===== src/rtl/assignment_sweep_reader_pkg.sv =====
`default_nettype none
// ============================================================================
// Module : assignment_sweep_reader_pkg
// Brief  : Shared slot/width helpers and sweep FSM encoding.
// Rev    : 1.0
// ============================================================================
package assignment_sweep_reader_pkg;

   localparam int DEF_INT_INDEX_W  = 2;
   localparam int DEF_BOOL_INDEX_W = 2;
   localparam int DEF_INT_W        = 4;
   localparam int DEF_BOOL_W       = 2;

   function automatic int num_slots(input int index_w);
      return 1 << index_w;
   endfunction

   function automatic int flat_width(input int index_w, input int slot_w);
      return slot_w * num_slots(index_w);
   endfunction

   localparam int DEF_INT_SLOTS  = num_slots(DEF_INT_INDEX_W);
   localparam int DEF_BOOL_SLOTS = num_slots(DEF_BOOL_INDEX_W);

   typedef logic [1:0] sweep_state_t;
   localparam sweep_state_t ST_IDLE  = 2'd0;
   localparam sweep_state_t ST_SWEEP = 2'd1;
   localparam sweep_state_t ST_DONE  = 2'd2;

endpackage
`default_nettype wire


===== src/rtl/assignment_sweep_reader_slot_select.sv =====
`default_nettype none
// ============================================================================
// Module : assignment_slot_select
// Brief  : Combinational pick of slot[idx] from a flattened slot vector.
// Rev    : 1.0
// ============================================================================
module assignment_slot_select
   import assignment_sweep_reader_pkg::*;
#(
   parameter int SLOT_W  = DEF_INT_W,
   parameter int INDEX_W = DEF_INT_INDEX_W
) (
   input  logic [flat_width(INDEX_W, SLOT_W)-1:0] vec_i,
   input  logic [INDEX_W-1:0]                     idx_i,
   output logic [SLOT_W-1:0]                      slot_o
);

   localparam int C_SLOTS = num_slots(INDEX_W);

   logic [SLOT_W-1:0] w_slots [C_SLOTS];

   for (genvar g = 0; g < C_SLOTS; g++) begin : g_unpack
      assign w_slots[g] = vec_i[g*SLOT_W +: SLOT_W];
   end

   assign slot_o = w_slots[idx_i];

endmodule
`default_nettype wire


===== src/rtl/assignment_sweep_reader.sv =====
`default_nettype none
// ============================================================================
// Module : assignment_sweep_reader
// Brief  : Snapshots the assignment vectors on start and streams the integer
//          slots one beat per handshake, then pulses done.
// Rev    : 1.0
// ============================================================================
module assignment_sweep_reader
   import assignment_sweep_reader_pkg::*;
#(
   parameter int MAXIMUM_BIT_WIDTH_OF_INTEGER_VARIABLE_INDEX = DEF_INT_INDEX_W,
   parameter int MAXIMUM_BIT_WIDTH_OF_BOOLEAN_VARIABLE_INDEX = DEF_BOOL_INDEX_W,
   parameter int MAXIMUM_BIT_WIDTH_OF_INTEGER_VARIABLE       = DEF_INT_W,
   parameter int MAXIMUM_BIT_WIDTH_OF_BOOLEAN_VARIABLE       = DEF_BOOL_W
) (
   input  logic clk,
   input  logic reset,
   input  logic in_start,
   input  logic [MAXIMUM_BIT_WIDTH_OF_INTEGER_VARIABLE_INDEX:0] in_number_of_integer_variables,
   input  logic [flat_width(MAXIMUM_BIT_WIDTH_OF_INTEGER_VARIABLE_INDEX,
                            MAXIMUM_BIT_WIDTH_OF_INTEGER_VARIABLE)-1:0] in_integer_assignment,
   input  logic [flat_width(MAXIMUM_BIT_WIDTH_OF_BOOLEAN_VARIABLE_INDEX,
                            MAXIMUM_BIT_WIDTH_OF_BOOLEAN_VARIABLE)-1:0] in_boolean_assignment,
   input  logic in_ready,
   output logic out_valid,
   output logic [MAXIMUM_BIT_WIDTH_OF_INTEGER_VARIABLE_INDEX-1:0] out_variable_index,
   output logic [MAXIMUM_BIT_WIDTH_OF_INTEGER_VARIABLE-1:0]       out_variable_value,
   output logic out_last,
   output logic [flat_width(MAXIMUM_BIT_WIDTH_OF_BOOLEAN_VARIABLE_INDEX,
                            MAXIMUM_BIT_WIDTH_OF_BOOLEAN_VARIABLE)-1:0] out_boolean_assignment,
   output logic out_busy,
   output logic out_done
);

   localparam int IDX_W      = MAXIMUM_BIT_WIDTH_OF_INTEGER_VARIABLE_INDEX;
   localparam int INT_W      = MAXIMUM_BIT_WIDTH_OF_INTEGER_VARIABLE;
   localparam int CNT_W      = IDX_W + 1;
   localparam int INT_VEC_W  = flat_width(IDX_W, INT_W);
   localparam int BOOL_VEC_W = flat_width(MAXIMUM_BIT_WIDTH_OF_BOOLEAN_VARIABLE_INDEX,
                                          MAXIMUM_BIT_WIDTH_OF_BOOLEAN_VARIABLE);
   localparam logic [CNT_W-1:0] C_SLOTS = CNT_W'(num_slots(IDX_W));

   sweep_state_t            state_q,    state_d;
   logic [CNT_W-1:0]        index_q,    index_d;
   logic [CNT_W-1:0]        count_q,    count_d;
   logic [INT_VEC_W-1:0]    int_snap_q, int_snap_d;
   logic [BOOL_VEC_W-1:0]   bool_snap_q, bool_snap_d;

   logic [CNT_W-1:0]        w_count_clamped;
   logic                    w_last;

   // Counter math stays one bit wider than the index so count==N never wraps.
   assign w_count_clamped = (in_number_of_integer_variables > C_SLOTS)
                            ? C_SLOTS : in_number_of_integer_variables;
   assign w_last          = (index_q == count_q - CNT_W'(1));

   always_ff @(posedge clk) begin
      if (reset) begin
         state_q     <= ST_IDLE;
         index_q     <= '0;
         count_q     <= '0;
         int_snap_q  <= '0;
         bool_snap_q <= '0;
      end else begin
         state_q     <= state_d;
         index_q     <= index_d;
         count_q     <= count_d;
         int_snap_q  <= int_snap_d;
         bool_snap_q <= bool_snap_d;
      end
   end

   always_comb begin
      state_d     = state_q;
      index_d     = index_q;
      count_d     = count_q;
      int_snap_d  = int_snap_q;
      bool_snap_d = bool_snap_q;
      case (state_q)
         ST_IDLE: begin
            if (in_start) begin
               int_snap_d  = in_integer_assignment;
               bool_snap_d = in_boolean_assignment;
               count_d     = w_count_clamped;
               index_d     = '0;
               state_d     = (w_count_clamped == '0) ? ST_DONE : ST_SWEEP;
            end
         end
         ST_SWEEP: begin
            if (in_ready) begin
               if (w_last) state_d = ST_DONE;
               else        index_d = index_q + CNT_W'(1);
            end
         end
         ST_DONE:  state_d = ST_IDLE;
         default:  state_d = ST_IDLE;
      endcase
   end

   always_comb begin
      out_valid              = (state_q == ST_SWEEP);
      out_last               = (state_q == ST_SWEEP) && w_last;
      out_busy               = (state_q != ST_IDLE);
      out_done               = (state_q == ST_DONE);
      out_variable_index     = index_q[IDX_W-1:0];
      out_boolean_assignment = bool_snap_q;
   end

   assignment_slot_select #(
      .SLOT_W  (INT_W),
      .INDEX_W (IDX_W)
   ) u_slot_select (
      .vec_i  (int_snap_q),
      .idx_i  (index_q[IDX_W-1:0]),
      .slot_o (out_variable_value)
   );

endmodule
`default_nettype wire


===== config.mk =====
export PLATFORM = asap7
export DESIGN_NAME = assignment_sweep_reader
export DESIGN_NICKNAME = d
export VERILOG_FILES = /design/src/rtl/assignment_sweep_reader_pkg.sv /design/src/rtl/assignment_sweep_reader_slot_select.sv /design/src/rtl/assignment_sweep_reader.sv
export SDC_FILE = /design/constraint.sdc
export NUM_CORES = 1
export LEC_CHECK = 0
export BUFFER_PORTS_ARGS = -buffer_cell BUFx2_ASAP7_75t_R
export CORE_MARGIN = 1.2
export CORE_UTILIZATION = 48
export CORNER = TC
export CTS_BUF_LIST = BUFx8_ASAP7_75t_R BUFx16f_ASAP7_75t_R
export DETAILED_ROUTE_END_ITERATION = 8
export PLACE_DENSITY = 0.77
export REMOVE_ABC_BUFFERS = 1
export SLEW_MARGIN = 10
export SYNTH_ARGS = -nofsm -noshare
export SYNTH_HDL_FRONTEND = slang
export SYNTH_SLANG_ARGS = --single-unit

===== constraint.sdc =====
# times in ps, capacitances in fF
create_clock -name clk -period 240 [get_ports clk]
set_input_delay 24 -clock clk [delete_from_list [all_inputs] [get_ports clk]]
set_output_delay 24 -clock clk [all_outputs]
set_load 10 [all_outputs]

# Yosys cells after proc, flatten, opt, wreduce, memory -nomap -nowiden
# Cells that the tools add are included.
# word_totals
register_bits,32
latch_bits,0
ramBits,0
romBits,0
input_bits,31
output_inout_bits,18
elab_cells,38
mem_count,0
# classes
add_sub_neg,2
n_mul,0
n_div,0
magnitude_cmp,2
eq_ne,7
shifts,0
muxes,13
bitwise_logic,1
reduce_logical,8
# ops
operator,n
$mux W3,4
$bmux W4 S2,1
$mux W2,4
$mux W4,2
$ne A2 B2 Y1 const B,3
$pmux W3 S2,1
$pmux W2 S2,1
$reduce_and A4 Y1,1
$reduce_bool A2 Y1,2
$add A3 B1 Y3 const B,1
$eq A3 B3 Y1,1
$ge A3 B3 Y1 const B,1
$gt A3 B3 Y1 const B,1
$logic_not A3 Y1,1
$not A2 Y3,1
$reduce_and A3 Y1,1
$sub A3 B1 Y3 const B,1
$eq A2 B1 Y1 const B,1
$eq A2 B2 Y1 const B,1
$logic_not A2 Y1,1
$ne A2 B1 Y1 const B,1
$reduce_and A2 Y1,1
$logic_and A1 B1 Y1,1

# Depth between registers and ports, before layout
# Gate-level depths: netlist (run 1).
# logic_depth
ltp_word,6
ltp_mapped,7
ltp_nobuf,5

# Cells and area by module
# Synthesis (run 1) repeated with hierarchy kept, for this count alone.
# hier_totals
cells_unflattened,207
area_unflattened_um2,24.655
# by_module_without_submodules
mod,instances,cells_each,area_each_um2,seq_area_each_um2
assignment_sweep_reader,1,176,21.812,9.331
assignment_slot_select,1,31,2.843,0.000

# Worst setup path before layout (run 1)
# No wires, ideal clock.
# synth_path
path_kind,register -> output
start,reg index_q[2]
end,out out_last
t_arrival_ps,235.6
required_time_ps,216.0
setup_slack_ps,-19.6
path_stages_with_launch,6
path_buffers,0
path_cell_list,DFFHQNx1 -> XNOR2x1 -> OR5x1 -> NAND2x1 -> OR2x2 -> AND2x2
# synth_via
elab_chain_len,2
# synth_rtl
element,line_no,text
from (decl),assignment_sweep_reader.sv:44,"logic [CNT_W-1:0] index_q, index_d;"
from (signal assigned),assignment_sweep_reader.sv:66,index_q <= index_d;
$eq A3 B3 Y1,assignment_sweep_reader.sv:55,assign w_last = (index_q == count_q - CNT_W'(1));
$logic_and A1 B1 Y1,assignment_sweep_reader.sv:102,out_last = (state_q == ST_SWEEP) && w_last;
to (decl),assignment_sweep_reader.sv:28,"output logic out_last,"
# No other way between the ends.

# Worst setup path after layout (run 1)
# layout_path
start,reg count_q[2]
end,out out_last
# layout_via
elab_chain_len,3
# layout_rtl
element,line_no,text
from (decl),assignment_sweep_reader.sv:45,"logic [CNT_W-1:0] count_q, count_d;"
from (signal assigned),assignment_sweep_reader.sv:67,count_q <= count_d;
$sub A3 B1 Y3,assignment_sweep_reader.sv:55,
$eq A3 B3 Y1,assignment_sweep_reader.sv:55,
$logic_and A1 B1 Y1,assignment_sweep_reader.sv:102,
# No other way between the ends.

==> impl_metrics.ini, run 1 <==
[drt]
ant_nets = 0
avgRoutedWirePerCell_microns = 1.55
drcViolationCount = 0
drt-initial-drc-count = 21
avgViaCountPerCell = 6.18
drt_wl_total_microns = 472
first_pass_iters = 3
vias = 1885

[synthesis]
syn_inst = 186
avgSynthCellArea_sq_um = 0.129
yosysWarningCount = 1
synth_seq_cells = 32
ys_types = 28
ys_seq_area_frac = 0.388
netlist_area_sq_um = 24.0

[clock_network]
clockBufferDepth = 2
insertion_delay_ps = 47
root_buffer = BUFx8
cts-htree-levels = 2
cts.sinks = 32
cts_tree = done
clk_pin_slew_worst_paths_ps = 15
cts_buffers = 5

[worst_setup_path]
cp-start-kind = flip-flop
crit_path_end_kind = output pin
critical_path.max_stage_delay_ps = 64
slowest_stage = DFFHQNx1
worst_path_dominant_cell_family = simple AND/OR/NAND/NOR gates
cp_num_buf_inv = 1
crit_chain = XOR2x2, OR5x1, NAND2x1, OR2x2, AND2x4, BUFx12f
worstSetupPathType = reg -> out
required_ps = 216
arrival_ps = 283
critPathMaxFanout = 3

[place]
io_buffers = 48
hpwl_microns = 345
gp_congestion = 0.503
post-place-ws_ps = -32.9

[sta]
rsz0062_at_grt = yes
setup_ws_ps = -66.6
slew_violations = 0
worstMarginPinSlew_ps = 66.5
fin_skew_ps = 1.62
hold_viol = 0
setup_viol = 7
fmax_mhz = 3260
relSlewSlack = 0.792
period_minus_slack_ps = 307
finalCritPeriodShare = 1.28

[run]
cap_violations = 0

[global_route]
grt_first_pass_wirelength_microns = 755
grt_usage = 0.0664
grt_pass1_vias = 1693
grt_max_degree = 27
grt-ovfl-total = 0

[floorplan]
die_y_microns = 9.48
rows = 25
initial_core_util = 0.507
pin_count = 49
die-width_microns = 9.48
core_sq_um = 47.4
die-area_sq_um = 89.8

[power]
p_seq_frac = 0.411
finalPower_w = 0.000456
switching_share = 0.313
p_int_w = 0.000313
combPwrFrac = 0.299
p_leak_nw = 31.8
power_density_mw_per_mm2 = 14200
p_switching_w = 0.000143
ir_drop_mv = 3.12
p_clk_frac = 0.289

[finish]
n_antenna_cell = 0
areaGrowthSynthToFinish_pct = 33.6
fillers = 241
layout-drive-gt1-share = 0.533
nets = 285

[status]
violations = negative setup slack
status = finished with violations

[worst_hold_path]
min_path_type = in -> reg
==> registers in the layout, summed over array words and instances, names as in the netlist <==
register                flops
out_boolean_assignment      8
index_q                     3
count_q                     3
state_q                     2
int_snap_q                 16
==> worst paths after layout <==
check                                              start                                     end  slack [ps]  cells after the start
setup / recovery                 count_q[2]$_SDFFE_PP0P_                                out_last         -67                      6
hold / removal                  in_integer_assignment[5]              int_snap_q[5]$_SDFFE_PP0P_           8                      2
setup reg to reg                 count_q[2]$_SDFFE_PP0P_                 state_q[1]$_SDFFE_PP0P_          -9                      6
hold reg to reg   out_boolean_assignment[3]$_SDFFE_PP0P_  out_boolean_assignment[3]$_SDFFE_PP0P_          76                      2
==> area by class of cell <==
class | instances | area [sq um] | share of cell area
Multi-Input combinational cell | 117 | 12.3 | 0.384
Sequential cell | 32 | 9.35 | 0.291
Timing Repair Buffer | 76 | 6.87 | 0.214
Tap cell | 50 | 1.46 | 0.0454
Inverter | 22 | 1.05 | 0.0327
Clock buffer | 5 | 0.875 | 0.0273
Clock inverter | 3 | 0.175 | 0.00545
==> layout by cell type (no fill, tap or decap), types with 2 or more instances in the layout <==
| cell | Yosys | final |
|---|---|---|
| OAI21x1 | 5 | 5 |
| AND2x2 | 3 | 2 |
| INVx2 | 1 | 3 |
| AND4x1 | 3 | 3 |
| AOI21x1 | 2 | 2 |
| BUFx12f | 1 | 2 |
| OR2x2 | 6 | 6 |
| BUFx6f | 2 | 8 |
| BUFx8 | 0 | 5 |
| OR5x1 | 2 | 2 |
| AND3x1 | 4 | 4 |
| AO21x1 | 7 | 7 |
| NAND2x1 | 20 | 19 |
| NOR2x1 | 7 | 7 |
| OA31x2 | 2 | 2 |
| DFFHQNx1 | 32 | 31 |
| OA21x2 | 2 | 2 |
| BUFx3 | 2 | 22 |
| BUFx2 | 10 | 43 |
| XNOR2x1 | 2 | 2 |
| INVx1 | 20 | 20 |
| OA211x2 | 32 | 32 |
| OR3x1 | 15 | 15 |
==> cells by family (layout without fill, tap and decap cells) <==
family | count (synthesis) | count (layout) | share of synthesized area
AO/OA/AOI/OAI | 51 | 51 | 0.249
XOR/XNOR | 3 | 3 | 0.0212
buffers and inverters | 37 | 106 | 0.104
flip-flops | 32 | 32 | 0.388
AND/OR/NAND/NOR | 63 | 63 | 0.238
==> power groups by stage <==
stage / clock (W) / sequential, W / combinational (W)
3_5_place_dp: 0 / 0.000192 / 0.000126
5_1_grt: 0.000138 / 0.000188 / 0.000142
2_1_floorplan: 0 / 0.000193 / 0.0000897
3_3_place_gp: 0 / 0.000192 / 0.000126
6_report: 0.000132 / 0.000188 / 0.000137
4_1_cts: 0.000133 / 0.000188 / 0.000134
==> repair_timing <==
item,in CTS,in global routing
resized for setup,23,4
pin swaps,5,13
hold endpoints to repair,1,0
hold buffers,1,0
setup buffers,4,3
endpoints found under the setup margin,8,10
==> layer usage <==
metal | GRT usage | vias to the layer above | part of all wire | wire, microns
M1 | - | 774 | - | -
M2 | 0.147 | 969 | 0.42 | 199
M3 | 0.111 | 119 | 0.41 | 194
M4 | 0.0441 | 23 | 0.13 | 60
M5 | 0.0258 | 0 | 0.038 | 18
M6 | 0 | 0 | 0 | 0
M7 | 0 | - | 0 | 0
==> Yosys cell counts <==
cell	number	area [sq um]
XOR2x2	1	0.160
OA21x2	2	0.204
DFFHQNx1	32	9.33
BUFx2	10	0.729
OA211x2	32	3.73
OR3x1	15	1.31
INVx2	1	0.0583
XNOR2x1	2	0.350
INVx1	20	0.875
BUFx12f	1	0.262
INVx5	1	0.102
AND4x1	3	0.306
NAND2x1	20	1.75
AOI21x1	2	0.233
BUFx3	2	0.175
AOI211x1	1	0.175
OR4x1	1	0.102
OR5x1	2	0.233
OA31x2	2	0.437
OR2x2	6	0.525
OAI21x1	5	0.583
AO21x1	7	0.612
AND4x2	1	0.117
AND3x1	4	0.350
NOR2x1	7	0.612
NOR2x2	1	0.146
AND2x2	3	0.262
BUFx6f	2	0.292
==> through the flow <==
step	util	TNS [ps]	hold slack [ps]	area (sq um)	cells
finish	0.677	-176	8.07	32.1	305
global route	0.677	-224	7.02	32.1	305
CTS	0.667	-176	8.66	31.6	302
detailed placement	0.622	-33.6	44.7	29.5	289
global placement	0.622	-31.0	45.1	29.5	289
floorplan	-	-1333	20.1	22.6	171
No activity file was read; power rests on OpenSTA's default activity.
==> run 2: changes to the inputs <==
--- a/config.mk
+++ b/config.mk
@@ -6,6 +6,8 @@
 export NUM_CORES = 1
 export LEC_CHECK = 0
 export BUFFER_PORTS_ARGS = -buffer_cell BUFx2_ASAP7_75t_R
+export CAP_MARGIN = 20
+export CORE_ASPECT_RATIO = 0.6
 export CORE_MARGIN = 1.2
 export CORE_UTILIZATION = 48
 export CORNER = TC
==> run 2 against run 1 <==
Net effect: the run still ends with negative setup slack unresolved; hold slack improved by 0.72 ps; largest power group unchanged; non-clock buffer count rose by 2; sequential cell count did not move; clock skew fell by 0.15 ps; final cell count fell by 3.3%; critical endpoint unchanged.
==> impl_metrics.ini, run 2 (synthesized netlist as in run 1, its figures left out) <==
[global_route]
grt_usage = 0.0722
grt_pass1_vias = 1835
grt_first_pass_wirelength_microns = 829
grt-ovfl-total = 0
grt_max_degree = 27

[drt]
drt_wl_total_microns = 520
avgRoutedWirePerCell_microns = 1.76
drcViolationCount = 0
ant_nets = 0
wl_m3_microns = 216
first_pass_iters = 4
avgViaCountPerCell = 6.65
drt-initial-drc-count = 35
maxUsedRoutingLayer = M5
drt-m2-wl_microns = 205
vias = 1961
wl_m4_microns = 63

[worst_setup_path]
arrival_ps = 279
crit_path_end_kind = output pin
critPathMaxFanout = 3
cp_num_buf_inv = 1
worstSetupPathType = reg -> out
required_ps = 216
ff2ff_path_depth = 6
cp-start-kind = flip-flop
critical_path.max_stage_delay_ps = 64
worst_path_dominant_cell_family = simple AND/OR/NAND/NOR gates
slowest_stage = DFFHQNx1
cp_num_cells = 6
crit_chain = XNOR2x1, OR5x1, NAND2x1, OR2x2, AND2x2, BUFx6f

[sta]
fin_skew_ps = 1.48
worstMarginPinSlew_ps = 83.3
setup_viol = 6
relSlewSlack = 0.740
finalCritPeriodShare = 1.26
setup_ws_ps = -62.6
holdWs_ps = 8.80
slew_violations = 0
fmax_mhz = 3300
period_minus_slack_ps = 303
hold_viol = 0
rsz0062_at_grt = yes

[clock_network]
cts-htree-levels = 2
clk_pin_slew_worst_paths_ps = 15
cts_tree = done
cts_buffers = 5
root_buffer = BUFx8
clockBufferDepth = 2
insertion_delay_ps = 46
cts.sinks = 32

[run]
cap_violations = 0

[power]
p_leak_nw = 32.3
power_density_mw_per_mm2 = 14300
ir_drop_mv = 5.03

[worst_hold_path]
min_path_type = in -> reg
hold_path_depth = 2

[status]
status = finished with violations
violations = negative setup slack

[finish]
multi_input_area_sq_um = 12.3
layout_common_cells = 43 x BUFx2, 32 x OA211x2, 31 x DFFHQNx1, 21 x INVx1, 21 x BUFx3
layout-drive-gt1-share = 0.537
nets = 287
fillers = 255
mostFrequentLayoutCell = BUFx2
largest_register_ffs = 16
instances_no_fill = 295
n_antenna_cell = 0
largest_register = int_snap_q
areaGrowthSynthToFinish_pct = 32.7
seq_area_sq_um = 9.35

[floorplan]
initial_core_util = 0.516
die-area_sq_um = 90.9
die-width_microns = 11.5
core_sq_um = 46.5
pin_count = 49
die_y_microns = 7.88
rows = 19

[place]
place_inst = 276
io_buffers = 48
hpwl_microns = 375
gp_congestion = 0.558
==> run 2: final timing paths <==
path / startpoint / to / slack (ps)
setup reg to reg: index_q[2]$_SDFFE_PP0P_ / state_q[1]$_SDFFE_PP0P_ / -3
setup / recovery: index_q[2]$_SDFFE_PP0P_ / out_last / -63
hold reg to reg: int_snap_q[15]$_SDFFE_PP0P_ / int_snap_q[15]$_SDFFE_PP0P_ / 76
hold / removal: in_integer_assignment[8] / int_snap_q[8]$_SDFFE_PP0P_ / 9
==> run 2: power breakdown <==
group	switching, W	internal [W]	leakage [nW]
logic	0.0000766	0.0000598	23.7
registers	0.00000906	0.000179	7.27
clock network	0.0000578	0.0000742	1.35
total	0.000143	0.000313	32.3
==> run 2: cell type report <==
type                    instances  area share
repair buffers                 78       0.222
well taps                      38      0.0348
clock inverters                 3     0.00549
flip-flops and latches         32       0.293
inverters                      22      0.0325
clock buffers                   5      0.0274
multi-input cells             117       0.385
==> run 2: stage by stage <==
step / setup TNS, ps / setup slack [ps] / power (W) / instance area, sq um / util
after global routing: -294 / -73.7 / 0.000469 / 31.9 / 0.685
after global placement: -35.1 / -25.6 / 0.000317 / 29.0 / 0.622
after CTS: -164 / -60.5 / 0.000455 / 31.3 / 0.674
final: -231 / -62.6 / 0.000456 / 31.9 / 0.685
after floorplan: -1333 / -78.1 / 0.000283 / 22.6 / -
after detailed placement: -42.4 / -27.5 / 0.000318 / 29.0 / 0.622
==> run 2: layer usage <==
metal  track usage  vias to the layer above
M1               -                      778
M6               0                        0
M7               0                        -
M5          0.0281                        0
M4          0.0388                       41
M2           0.164                      992
M3           0.125                      150
==> run 2: timing repair <==
action                                  in CTS  in global routing
gates resized for setup                     25                  8
hold buffers                                 1                  0
endpoints found under the hold margin        1                  0
endpoints found under the setup margin       8                 12
pin swaps                                    6                  3
setup buffers                                5                  6
cloned                                       1                  0
